===== src/rtl/data_bus_ctrl.sv =====
// Master-to-device bus bridge: decodes the top address bits into a device
// select, strobes the selected device until its waitrequest drops (or a
// stall timeout expires) and returns a one-cycle completion pulse.
module data_bus_ctrl #(
  parameter int DATA_W  = 16,
  parameter int ADDR_W  = 16,
  parameter int SEL_W   = 4,
  parameter int NUM_DEV = 4,
  parameter int TIMEOUT = 255
) (
  input  logic                      Clock,
  input  logic                      Reset,
  input  logic                      ReadData,
  input  logic                      WriteData,
  input  logic [ADDR_W-1:0]         DataAddr,
  input  logic [DATA_W-1:0]         BusIn,
  output logic [DATA_W-1:0]         BusOut,
  output logic                      DataDone,
  output logic                      DataErr,
  output logic [NUM_DEV-1:0]        dev_read,
  output logic [NUM_DEV-1:0]        dev_write,
  output logic [ADDR_W-SEL_W-1:0]   dev_addr,
  output logic [DATA_W-1:0]         dev_wdata,
  input  logic [NUM_DEV*DATA_W-1:0] dev_rdata,
  input  logic [NUM_DEV-1:0]        dev_waitreq
);

  localparam int CNT_W = $clog2(TIMEOUT + 1);

  typedef enum logic [1:0] {
    IDLE,
    ACCESS,
    RESP
  } state_t;

  state_t             state, state_next;
  logic [SEL_W-1:0]   sel_q;
  logic               is_write_q;
  logic               err_q;
  logic [CNT_W-1:0]   stall_cnt;

  logic [SEL_W-1:0]   req_sel;
  logic               req_valid_sel;
  logic               req_bad;
  logic [NUM_DEV-1:0] req_onehot;
  logic [DATA_W-1:0]  rd_sel;
  logic               wait_sel;

  logic [NUM_DEV-1:0] read_next, write_next;
  logic               done_next, err_next;
  logic               latch, complete, timeout;

  // Decode the incoming request and mux the selected device's response.
  always_comb begin
    req_sel       = DataAddr[ADDR_W-1 -: SEL_W];
    req_valid_sel = ({1'b0, req_sel} < (SEL_W+1)'(NUM_DEV));
    req_bad       = !req_valid_sel || (ReadData && WriteData);
    req_onehot    = '0;
    rd_sel        = '0;
    wait_sel      = 1'b0;
    for (int unsigned i = 0; i < NUM_DEV; i++) begin
      req_onehot[i] = (req_sel == SEL_W'(i));
      if (sel_q == SEL_W'(i)) begin
        rd_sel   = dev_rdata[i*DATA_W +: DATA_W];
        wait_sel = dev_waitreq[i];
      end
    end
  end

  // Next-state logic and next values of the registered strobes/status.
  always_comb begin
    state_next = state;
    read_next  = '0;
    write_next = '0;
    done_next  = 1'b0;
    err_next   = 1'b0;
    latch      = 1'b0;
    complete   = 1'b0;
    timeout    = 1'b0;
    case (state)
      IDLE: begin
        // DataDone is still high in the first IDLE cycle; the master has not
        // yet dropped its held request, so it must not start a new access.
        if ((ReadData || WriteData) && !DataDone) begin
          latch = 1'b1;
          if (req_bad) begin
            state_next = RESP;
          end else begin
            state_next = ACCESS;
            read_next  = ReadData  ? req_onehot : '0;
            write_next = WriteData ? req_onehot : '0;
          end
        end
      end
      ACCESS: begin
        if (!wait_sel) begin
          complete   = 1'b1;
          state_next = RESP;
        end else if (stall_cnt == CNT_W'(TIMEOUT - 1)) begin
          timeout    = 1'b1;
          state_next = RESP;
        end else begin
          read_next  = dev_read;
          write_next = dev_write;
        end
      end
      RESP: begin
        done_next  = 1'b1;
        err_next   = err_q;
        state_next = IDLE;
      end
      default: state_next = IDLE;
    endcase
  end

  // State register plus latched transaction fields and registered outputs.
  always_ff @(posedge Clock) begin
    if (Reset) begin
      state      <= IDLE;
      sel_q      <= '0;
      is_write_q <= 1'b0;
      err_q      <= 1'b0;
      stall_cnt  <= '0;
      dev_read   <= '0;
      dev_write  <= '0;
      DataDone   <= 1'b0;
      DataErr    <= 1'b0;
      BusOut     <= '0;
      dev_addr   <= '0;
      dev_wdata  <= '0;
    end else begin
      state     <= state_next;
      dev_read  <= read_next;
      dev_write <= write_next;
      DataDone  <= done_next;
      DataErr   <= err_next;
      if (state == ACCESS && wait_sel) begin
        stall_cnt <= stall_cnt + 1'b1;
      end else begin
        stall_cnt <= '0;
      end
      if (latch) begin
        dev_addr   <= DataAddr[ADDR_W-SEL_W-1:0];
        dev_wdata  <= BusIn;
        sel_q      <= req_sel;
        is_write_q <= WriteData;
        err_q      <= req_bad;
      end
      if (complete && !is_write_q) begin
        BusOut <= rd_sel;
      end
      if (timeout) begin
        BusOut <= '1;
        err_q  <= 1'b1;
      end
    end
  end

endmodule


===== config.mk =====
export PLATFORM = asap7
export DESIGN_NAME = data_bus_ctrl
export DESIGN_NICKNAME = d
export VERILOG_FILES = /design/src/rtl/data_bus_ctrl.sv
export SDC_FILE = /design/constraint.sdc
export NUM_CORES = 1
export LEC_CHECK = 0
export ABC_CLOCK_PERIOD_IN_PS = 340
export BUFFER_PORTS_ARGS = -buffer_cell BUFx2_ASAP7_75t_R
export CAP_MARGIN = 0
export CORE_AREA = 2 2 12.5 12.7
export CORNER = TC
export DETAILED_ROUTE_END_ITERATION = 12
export DIE_AREA = 0 0 14.5 14.7
export PLACE_DENSITY_LB_ADDON = 0.1
export REMOVE_ABC_BUFFERS = 1
export SETUP_SLACK_MARGIN = 20.0
export SYNTH_ARGS = -nofsm -noshare
export SYNTH_HDL_FRONTEND = slang
export SYNTH_SLANG_ARGS = --single-unit

===== constraint.sdc =====
# times in ps, capacitances in fF
create_clock -name Clock -period 340 [get_ports Clock]
set_input_delay 34 -clock Clock [delete_from_list [all_inputs] [get_ports Clock]]
set_output_delay 34 -clock Clock [all_outputs]
set_load 0.5 [all_outputs]

# Word level (Yosys, flattened, before mapping)

Cells that the tools add are included.

Bitwise logic cells: 2
Muxes and demuxes: 35
Reduce and logical (&&, ||, !) cells: 17
Magnitude comparators: 1
Equal/unequal tests: 11
Add/subtract/negate cells: 1

Operators with widths:

| cell                                                        | count |
|---|---|
| two-way mux 16 bit                                          | 6 |
| two-way mux 4 bit                                           | 8 |
| == test 4 x 2 -> 1 bit (second input constant)              | 4 |
| case mux 4 bit (2 select lines)                             | 2 |
| two-way mux 1 bit                                           | 14 |
| adder 8 x 1 -> 8 bit (second input constant)                | 1 |
| == test 4 x 1 -> 1 bit (second input constant)              | 2 |
| == test 8 bit (second input constant)                       | 1 |
| logical NOT 4 bit                                           | 2 |
| two-way mux 2 bit                                           | 4 |
| logical AND 1 bit                                           | 4 |
| less-than comparator 4 x 3 -> 1 bit (second input constant) | 1 |
| case mux 2 bit (2 select lines)                             | 1 |
| nonzero test 2 bit                                          | 2 |
| OR reduction 2 bit                                          | 2 |
| logical NOT 1 bit                                           | 3 |
| inequality test 3 bit (second input constant)               | 1 |
| == test 2 x 1 -> 1 bit (second input constant)              | 1 |
| == test 2 bit (second input constant)                       | 1 |
| logical NOT 2 bit                                           | 1 |
| logical OR 1 bit                                            | 2 |
| inequality test 2 bit (second input constant)               | 1 |
| inverter 1 bit                                              | 2 |
| AND reduction 2 bit                                         | 1 |

Output and inout port bits: 54
Logic and storage cells: 79
Input bits: 104
Register bits: 70

# Logic depth before layout (Yosys ltp)

Gate-level depths: netlist (run 1).

Depth in word-level cells: 10
Gate-level depth with buffers: 7
Gate-level depth less buffers: 5

# Least setup slack after synthesis (run 1)

Ideal clock, no wire load.

Path kind: reg2reg
From: register state[1]
To: register BusOut[13]
Data arrival time: 253.4 ps
Cell stages (with the launch flop): 7
Setup slack: 66.4 ps
Clock period less this slack: 273.6 ps
Setup time: 20.3 ps
Buffers on the path: 1
Cells stage by stage: DFFHQNx1 INVx1 OR3x1 AOI221x1 BUFx3 OA21x2 AO221x2

Cells in the longest elaborated chain, start to end: 4
Elaborated cells on any way between the ends: 6

Ends and longest elaborated chain:

| item                         | line | RTL |
|---|---|---|
| from (decl)                  | 36   | `state_t state, state_next;` |
| from (signal assigned)       | 132  | `state <= state_next;` |
| == test 2 x 1 -> 1 bit *     | 80   | `case (state)` |
| two-way mux 1 bit            | 80   |  |
| logical AND 1 bit            | 149  | `if (complete && !is_write_q) begin` |
| nonzero test 2 bit (no line) | -    |  |
| to (signal assigned)         | 150  | `BusOut <= rd_sel;` |
| to (decl)                    | 17   | `output logic [DATA_W-1:0] BusOut,` |

Every way passes the cells marked *; elsewhere a longest branch is shown, timed or not.
A chain may end at the register's enable or synchronous reset.

# Worst setup path in the final report (run 1)

From: register sel_q[1]
To: register BusOut[1]

Cells in the longest elaborated chain, start to end: 9
Elaborated cells on any way between the ends: 20

Ends and longest elaborated chain:

| item                            | line | RTL |
|---|---|---|
| from (decl)                     | 37   | `logic [SEL_W-1:0] sel_q;` |
| from (signal assigned)          | 145  | `sel_q <= req_sel;` |
| logical NOT 4 bit               | 63   | `if (sel_q == SEL_W'(i)) begin` |
| two-way mux 1 bit (4 in series) | 63   |  |
| two-way mux 1 bit               | 96   | `if (!wait_sel) begin` |
| two-way mux 1 bit               | 80   |  |
| logical AND 1 bit               | 149  |  |
| nonzero test 2 bit (no line)    | -    |  |

Parallel ways exist; a longest one is shown, timed or not. The select of a mux whose other input is x is not followed.

==> summary.txt, run 1 <==
Yosys
  – Synth area leaders: DFFHQNx1, OA211x2, AO32x1
  – Simple-Gate Fraction of Synth Area: 12.5%
  – Cell Area, Synth: 48.9 µm²
  – Synth warn: 1
  – Synth area leader: DFFHQNx1
  – Yosys cell types: 30
  – Dominant synthesized flop cell: DFFHQNx1
  – Post-synthesis register bit count: 70
  – Compound-Gate Fraction of Synth Area: 34.9%
  – Cells after synthesis: 370
  – Top-count cell post-synth: DFFHQNx1
  – Xor/xnor share of the synthesized area: 0.656%
  – Area share of the largest cell type after synthesis: 41.8%
  – Synth cell count leaders: DFFHQNx1, INVx1, OA211x2, AO21x1, AO32x1
  – Sequential fraction of the synthesis area: 41.8%
  – Asr flop ratio synth: 0%
  – Adder-cell share of the synthesized area: 0%
  – Largest family of logic cells by synthesized area: compound AO/OA/AOI/OAI gates
  – Mapped Avg Cell Area: 0.132 µm²

Worst setup path
  – CP required: 396 ps
  – Reg2reg path depth: 5
  – Critical path class: flop to flop
  – Critical Path Fanout Max: 10
  – FF-to-FF End: BusOut[1]
  – Worst setup EP type: flop
  – Critical path data arrival time: 351 ps
  – Startpoint types: flop
  – Reg2Reg Launch Point: sel_q[1]
  – Flop2flop setup slack: 45 ps

Floorplan
  – Die Y: 14.7 µm
  – Die Width: 14.5 µm
  – Initial core utilization: 44.5%
  – Placeable Area: 110 µm²
  – Row Count: 39
  – Die footprint: 213 µm²
  – I/O pins: 158

STA
  – Tightest Pin Transition: 117 ps
  – Clock skew: 6.87 ps
  – Worst setup margin: 45.1 ps
  – Final setup fails: 0
  – Final Cycle Share: 86.7%
  – Tmin final: 295 ps
  – Count of pins over their slew limit: 0
  – RSZ-0062 raised after global routing: no
  – Final Hold Viols: 0
  – Max Freq: 3390 MHz
  – Relative slew slack: 63.5%

Placement
  – Area after DPL: 61.3 µm²
  – DP Worst Slack: 55.0 ps
  – GPL Wtd Cong: 0.580
  – Number of port buffers: 157
  – Dpl hpwl: 1070 µm

Worst hold path
  – Hold Crit Class: input pin to flop
  – Worst hold endpoint: dev_read[2]
  – Hold path startpoint: ReadData
  – Hold Path Cell Cnt: 3

Global routing
  – Vias in the first global route: 4204
  – Global-route wire length before repair: 2170 µm
  – GRT Total Usage: 7.82%
  – GR Overflow Total: 0
  – Largest net degree at the start of global routing: 36

Layout
  – Post-layout instance area: 66.4 µm²
  – N_diodes: 0
  – Ratio of cells with drive above 1 in the final layout: 52.1%
  – Layout overhead on the synthesized area: 35.8%
  – Area of the multi-input gates: 23.5 µm²
  – Fill count: 625
  – Final core utilization: 60.5%
  – Nets@finish: 673
  – Storage cell area: 20.4 µm²

CTS
  – Clock buffer depth: 2
  – Clock transition at path regs: 38 ps
  – Worst-Skew Late Latency: 65 ps
  – CTS Root Cell: BUFx2
  – CTS tree: done
  – Post-CTS Setup Inserts: 0
  – CTS buffer count: 9
  – H-tree levels: 3
  – PostCTS Resize Cnt: 0
  – Clock sinks: 70

Power
  – Switching part of the total: 29.1%
  – Clock power frac: 25.5%
  – Pleak: 56.7 nW
  – Switching power: 0.171 mW
  – Flop pwr share: 46.8%
  – Power Density: 8880 nW/µm²
  – Pint: 0.418 mW
  – Logic pwr share: 27.7%
  – VDD IR-drop max: 3.04 mV

Detailed routing
  – DRT Pass-1 Iters: 7
  – Via density: 6.77
  – Total Wirelength: 1400 µm
  – Vias: 4412
  – Post-route ant nets: 0
  – Initial DRC Count: 118
  – DRC viols: 0
  – Detailed-route wire length per cell: 2.15 µm

Flow run
  – MaxCap Viol Count: 0

Run status
  – Outcome: completed
-- kinds of logic (layout without fill, tap and decap cells) --
logic type             after synthesis  count (layout)
AO/OA/AOI/OAI                      140             140
buffers and inverters               91             295
flip-flops                          70              70
AND/OR/NAND/NOR                     67              67
XOR/XNOR                             2               2
-- layout by cell type (no fill, tap or decap), drive strengths merged, types with 13 or more instances in the layout --
cell type  netlist  final
AND2            15     15
AND3            13     13
AO21            34     34
AO32            30     30
AOI221          17     17
BUF             27    227
DFFHQN          70     70
INV             64     68
NOR2            14     14
OA211           35     35
-- registers in the layout, summed over array words and instances, names as in the netlist --
register    cells
BusOut         16
DataDone        1
DataErr         1
dev_addr       12
dev_read        4
dev_wdata      16
dev_write       4
err_q           1
is_write_q      1
sel_q           4
stall_cnt       8
state           2
-- layer usage --
| layer | routed length, µm | track usage (%) |
|---|---|---|
| M7 | 0 | 0 |
| M5 | 96 | 3.73 |
| M6 | 0 | 0 |
| M4 | 196 | 4.90 |
| M2 | 528 | 16.6 |
| M3 | 580 | 13.5 |
-- power groups by stage --
stage | logic [mW] | registers (mW) | clock network [mW]
2_1_floorplan | 0.0914 | 0.288 | 0
3_3_place_gp | 0.148 | 0.286 | 0
3_5_place_dp | 0.149 | 0.287 | 0
4_1_cts | 0.164 | 0.276 | 0.154
5_1_grt | 0.172 | 0.277 | 0.161
6_report | 0.163 | 0.276 | 0.150
-- worst max path at each step --
stage,from,end,slack [ps]
floorplan,state[0],BusOut[0],-32
global placement,sel_q[1],BusOut[3],62
detailed placement,sel_q[1],BusOut[3],55
CTS,sel_q[1],BusOut[6],44
global route,sel_q[1],BusOut[1],30
finish,sel_q[1],BusOut[1],45
-- cell type report --
class,instances,area share (%)
flip-flops and latches,70,30.8
clock buffers,12,1.78
multi-input cells,209,35.4
well taps,78,3.43
inverters,64,4.31
clock inverters,4,0.483
repair buffers,215,23.8
-- critical path, stage by stage, from the launching register on --
cell and delay, ps:
DFFHQNx1 81, INVx5 24, AND2x4 22, AOI221x1 57
AOI21x1 69, AOI221x1 32
-- per-stage QoR --
step                instances  setup TNS (ps)  hold slack [ps]  power, mW
floorplan                 343            -453             28.7      0.379
global placement          587               0             61.4      0.435
detailed placement        587               0             60.7      0.436
CTS                       651               0             2.81      0.593
global route              652               0            0.698      0.610
finish                    652               0             7.18      0.589
-- repair_timing --
item	4_1_cts	5_1_grt
hold buffers	48	1
endpoints found under the setup margin	0	0
endpoints found under the hold margin	40	1
(Power assumes the default switching activity.)
==> run 2, diff against run 1 <==
ABC_CLOCK_PERIOD_IN_PS = 270   (was 340)
CORE_AREA = 2 2 10 16.1   (was 2 2 12.5 12.7)
DIE_AREA = 0 0 12 18.1   (was 0 0 14.5 14.7)
clock period = 270 ps   (was 340 ps; I/O delays follow)
==> run 2 against run 1 <==
Net effect: flip-flop and latch count did not move; clock power rose by 92%; sequential power rose by 25%; critical endpoint is now BusOut[14]; largest cell class unchanged; highest routed layer unchanged.
==> summary.txt, run 2 (synthesized netlist as in run 1, its figures left out) <==
Placement
  – GPL Wtd Cong: 0.569
  – Dpl hpwl: 1090 µm
  – Number of port buffers: 157

Run status
  – Outcome: completed

Flow run
  – MaxCap Viol Count: 0

STA
  – Max Freq: 4090 MHz
  – WHS: 3.38 ps
  – Final setup fails: 0
  – Clock skew: 3.64 ps
  – Final Cycle Share: 90.5%
  – Tmin final: 244 ps
  – RSZ-0062 raised after global routing: no
  – Relative slew slack: 73.6%
  – Setup TNS: 0 ps
  – Final Hold Viols: 0
  – Count of pins over their slew limit: 0
  – Tightest Pin Transition: 84.4 ps

Power
  – Power Density: 12000 nW/µm²
  – Pleak: 63.8 nW
  – PnR Total Power: 0.855 mW
  – VDD IR-drop max: 3.87 mV

Worst setup path
  – Critical Path Fanout Max: 12
  – Critical path data arrival time: 303 ps
  – Worst setup EP type: flop
  – Critical path class: flop to flop
  – Largest stage delay, worst path: 65 ps
  – Most used cell along the critical path: BUFx3
  – CP required: 329 ps
  – Levels on crit path: 6
  – Crit-path leading delay family: compound AO/OA/AOI/OAI gates
  – Reg2reg path depth: 6
  – Worst path buffer plus inverter count: 2
  – Startpoint types: flop
  – Crit-path cells: BUFx3, AND3x4, BUFx3, AO32x1, OA21x2, AO221x2
  – Slowest cell on crit path: DFFHQNx1

Worst hold path
  – Hold Crit Class: input pin to flop
  – Hold Path Cell Cnt: 2

Floorplan
  – Die Width: 12 µm
  – Placeable Area: 109 µm²
  – I/O pins: 158
  – Die Y: 18.1 µm
  – Initial core utilization: 44.7%
  – Die footprint: 217 µm²
  – Row Count: 51

CTS
  – Worst-Skew Late Latency: 63 ps
  – CTS Root Cell: BUFx4
  – Clock sinks: 70
  – CTS tree: done
  – Clock transition at path regs: 23 ps
  – H-tree levels: 3
  – Clock buffer depth: 2
  – CTS buffer count: 9

Layout
  – Commonest non-fill, non-tap cells in the layout: BUFx2, DFFHQNx1, INVx1, OA211x2, AO21x1
  – N_diodes: 0
  – Nets@finish: 698
  – Commonest non-fill, non-tap cell in the layout: BUFx2
  – Fill count: 601
  – Layout overhead on the synthesized area: 45.3%
  – Ratio of cells with drive above 1 in the final layout: 55.3%
  – Biggest regs: BusOut x16, dev_wdata x16, dev_addr x12
  – Final core utilization: 65.0%

Global routing
  – Vias in the first global route: 4275
  – Global-route wire length before repair: 2230 µm
  – Largest net degree at the start of global routing: 37
  – GRT Total Usage: 7.87%
  – GR Overflow Total: 0

Detailed routing
  – Vias: 4518
  – Initial DRC Count: 107
  – DRT Pass-1 Iters: 4
  – Detailed-route wire length per cell: 2.07 µm
  – Post-route ant nets: 0
  – Via density: 6.45
  – DRC viols: 0
  – Total Wirelength: 1450 µm
-- run 2: stage by stage --
step                      cells  instance area (µm²)  worst slack, ps
after floorplan             343                 46.8             -102
after global placement      625                 63.4             14.5
after detailed placement    625                 63.4             10.5
after CTS                   696                 70.1             20.6
after global routing        701                 71.0             19.3
final                       701                 71.0             25.7
-- run 2: layout make-up --
class	count	area, µm²	area share, %
clock buffer	14	2.32	3.26
clock inverter	2	0.146	0.205
inverter	64	2.87	4.04
multi-input combinational	209	24.0	33.8
sequential	70	20.4	28.7
tap	102	2.97	4.19
timing repair buffer	240	18.3	25.8
-- run 2: final timing paths --
kind              from         end  slack (ps)
min          WriteData  is_write_q           3
max reg2reg   sel_q[0]  BusOut[14]          26
max           sel_q[0]  BusOut[14]          26
min reg2reg      err_q     DataErr          61
-- run 2: power by group --
group	switching, mW	leakage (nW)	internal, mW
Clock	0.114	3.41	0.174
Combinational	0.0979	44.8	0.123
Sequential	0.00894	15.6	0.337
-- run 2: timing repair --
item	CTS	global route
pin swaps	1	3
setup buffers	5	5
resized for setup	3	10
setup endpoints to repair	30	23
hold buffers	50	0
hold endpoints to repair	43	0
-- run 2: per-layer routing --
layer	global-route usage (%)	wire (µm)	vias to the layer above
M1	-	-	1788
M2	16.4	543	2337
M3	14.8	647	324
M4	4.35	180	69
M5	3.01	78	0
M6	0	0	0
M7	0	0	-
==> run 3, diff against run 2 <==
CTS_CLUSTER_SIZE = 20   (was default)
GPL_TIMING_DRIVEN = 0   (was default)
==> run 3 against run 2 <==
Net effect: critical path depth down 1; setup slack lost 10 ps; wire length increased by 4.8%; non-clock buffer count increased by 2; clock power is 6% higher; worst hold slack improved by 1.2 ps; power increased by 3.4%; count of clock-buffer cells in the layout down 1; critical path type unchanged; critical endpoint unchanged; largest cell class unchanged.
==> summary.txt, run 3 (synthesized netlist as in run 1, its figures left out) <==
Worst setup path
  – Slowest cell on crit path: DFFHQNx2
  – Critical Path Fanout Max: 8
  – Flop2flop setup slack: 15 ps
  – Worst setup EP type: flop
  – Critical path class: flop to flop
  – Startpoint types: flop
  – Crit-path cells: AND2x2, AO21x1, AO22x2, OR2x2, AO221x2
  – Crit-path leading delay family: compound AO/OA/AOI/OAI gates
  – Worst path buffer plus inverter count: 0
  – Critical path data arrival time: 313 ps
  – CP required: 328 ps
  – Largest stage delay, worst path: 76 ps

Layout
  – Layout overhead on the synthesized area: 48.1%
  – Commonest non-fill, non-tap cell in the layout: BUFx2
  – Commonest non-fill, non-tap cells in the layout: BUFx2, DFFHQNx1, INVx1, OA211x2, AO21x1
  – Biggest regs: BusOut x16, dev_wdata x16, dev_addr x12
  – Nets@finish: 704
  – Fill count: 606
  – Final core utilization: 66.2%
  – N_diodes: 0
  – Ratio of cells with drive above 1 in the final layout: 56.4%

Run status
  – Outcome: completed

Floorplan
  – Die Y: 18.1 µm
  – Row Count: 51
  – Initial core utilization: 44.7%
  – I/O pins: 158
  – Die footprint: 217 µm²
  – Die Width: 12 µm
  – Placeable Area: 109 µm²

Detailed routing
  – Initial DRC Count: 106
  – Vias: 4590
  – Total Wirelength: 1520 µm
  – Post-route ant nets: 0
  – Detailed-route wire length per cell: 2.15 µm
  – DRT Pass-1 Iters: 4
  – Via density: 6.49
  – DRC viols: 0

CTS
  – CTS tree: done
  – Clock sinks: 70
  – CTS buffer count: 9
  – Clock transition at path regs: 25 ps
  – H-tree levels: 3
  – Clock buffer depth: 2
  – Worst-Skew Late Latency: 63 ps
  – CTS Root Cell: BUFx4

Placement
  – GPL Wtd Cong: 0.561
  – Dpl hpwl: 1060 µm
  – Number of port buffers: 157

Global routing
  – GRT Total Usage: 8.18%
  – GR Overflow Total: 0
  – Global-route wire length before repair: 2310 µm
  – Vias in the first global route: 4496
  – Largest net degree at the start of global routing: 25

STA
  – Final setup fails: 0
  – Max Freq: 3930 MHz
  – Count of pins over their slew limit: 0
  – RSZ-0062 raised after global routing: yes
  – Final Hold Viols: 0
  – Clock skew: 3.71 ps
  – Tightest Pin Transition: 117 ps
  – Relative slew slack: 63.5%
  – Tmin final: 255 ps
  – Final Cycle Share: 94.3%

Worst hold path
  – Hold Crit Class: input pin to flop

Power
  – PnR Total Power: 0.884 mW
  – Power Density: 12200 nW/µm²
  – Pleak: 66.4 nW
  – VDD IR-drop max: 5.23 mV

Flow run
  – MaxCap Viol Count: 0
-- run 3: power by group --
part / switching (mW) / leakage, nW / internal, mW
Clock: 0.123 / 3.72 / 0.183
Combinational: 0.102 / 46.9 / 0.128
Sequential: 0.00994 / 15.8 / 0.338
Total: 0.235 / 66.4 / 0.649
-- run 3: what timing repair did --
action | 4_1_cts | 5_1_grt
hold endpoints to repair | 42 | 0
setup endpoints to repair | 69 | 29
gates resized for setup | 17 | 5
cloned | 4 | 1
setup buffers | 31 | 3
pin swaps | 6 | 7
hold buffers | 48 | 0
-- run 3: metal layers --
metal,part of all wire (%),up-vias,global-route usage [%],wire length (µm)
M1,-,1808,-,-
M2,35,2386,15.8,530
M3,46,328,16.3,703
M4,13,68,4.95,204
M5,5.3,0,2.99,80
M6,0,0,0,0
M7,0,-,0,0
-- run 3: through the flow --
step	instance area, µm²	instances	setup WS [ps]	hold slack [ps]	TNS, ps
final	72.4	707	15.4	4.63	0
after global placement	61.2	602	-169	61.1	-8123
after floorplan	46.8	343	-102	21.7	-3292
after global routing	72.4	707	9.74	0.757	0
after detailed placement	61.5	604	-168	60.5	-7575
after CTS	71.7	703	17.5	2.68	0
-- run 3: worst paths after layout --
path                   from          to  cells past startpoint
setup / recovery   sel_q[0]  BusOut[14]                      5
hold / removal    WriteData  is_write_q                      2
setup reg to reg   sel_q[0]  BusOut[14]                      5
hold reg to reg       err_q     DataErr                      2
-- run 3: worst register-to-register path: stages, from the launching register on --
cell and delay [ps]:
DFFHQNx2 76, AND2x2 29, AO21x1 25, AO22x2 41, OR2x2 39, AO221x2 40
-- run 3: cell type report --
type / instances / area [µm²] / area share, %
Multi-Input combinational cell: 213 / 24.7 / 34.1
Sequential cell: 70 / 20.5 / 28.3
Timing Repair Buffer: 242 / 18.7 / 25.9
Tap cell: 102 / 2.97 / 4.11
Inverter: 64 / 2.89 / 3.99
Clock buffer: 13 / 2.35 / 3.24
Clock inverter: 3 / 0.292 / 0.403
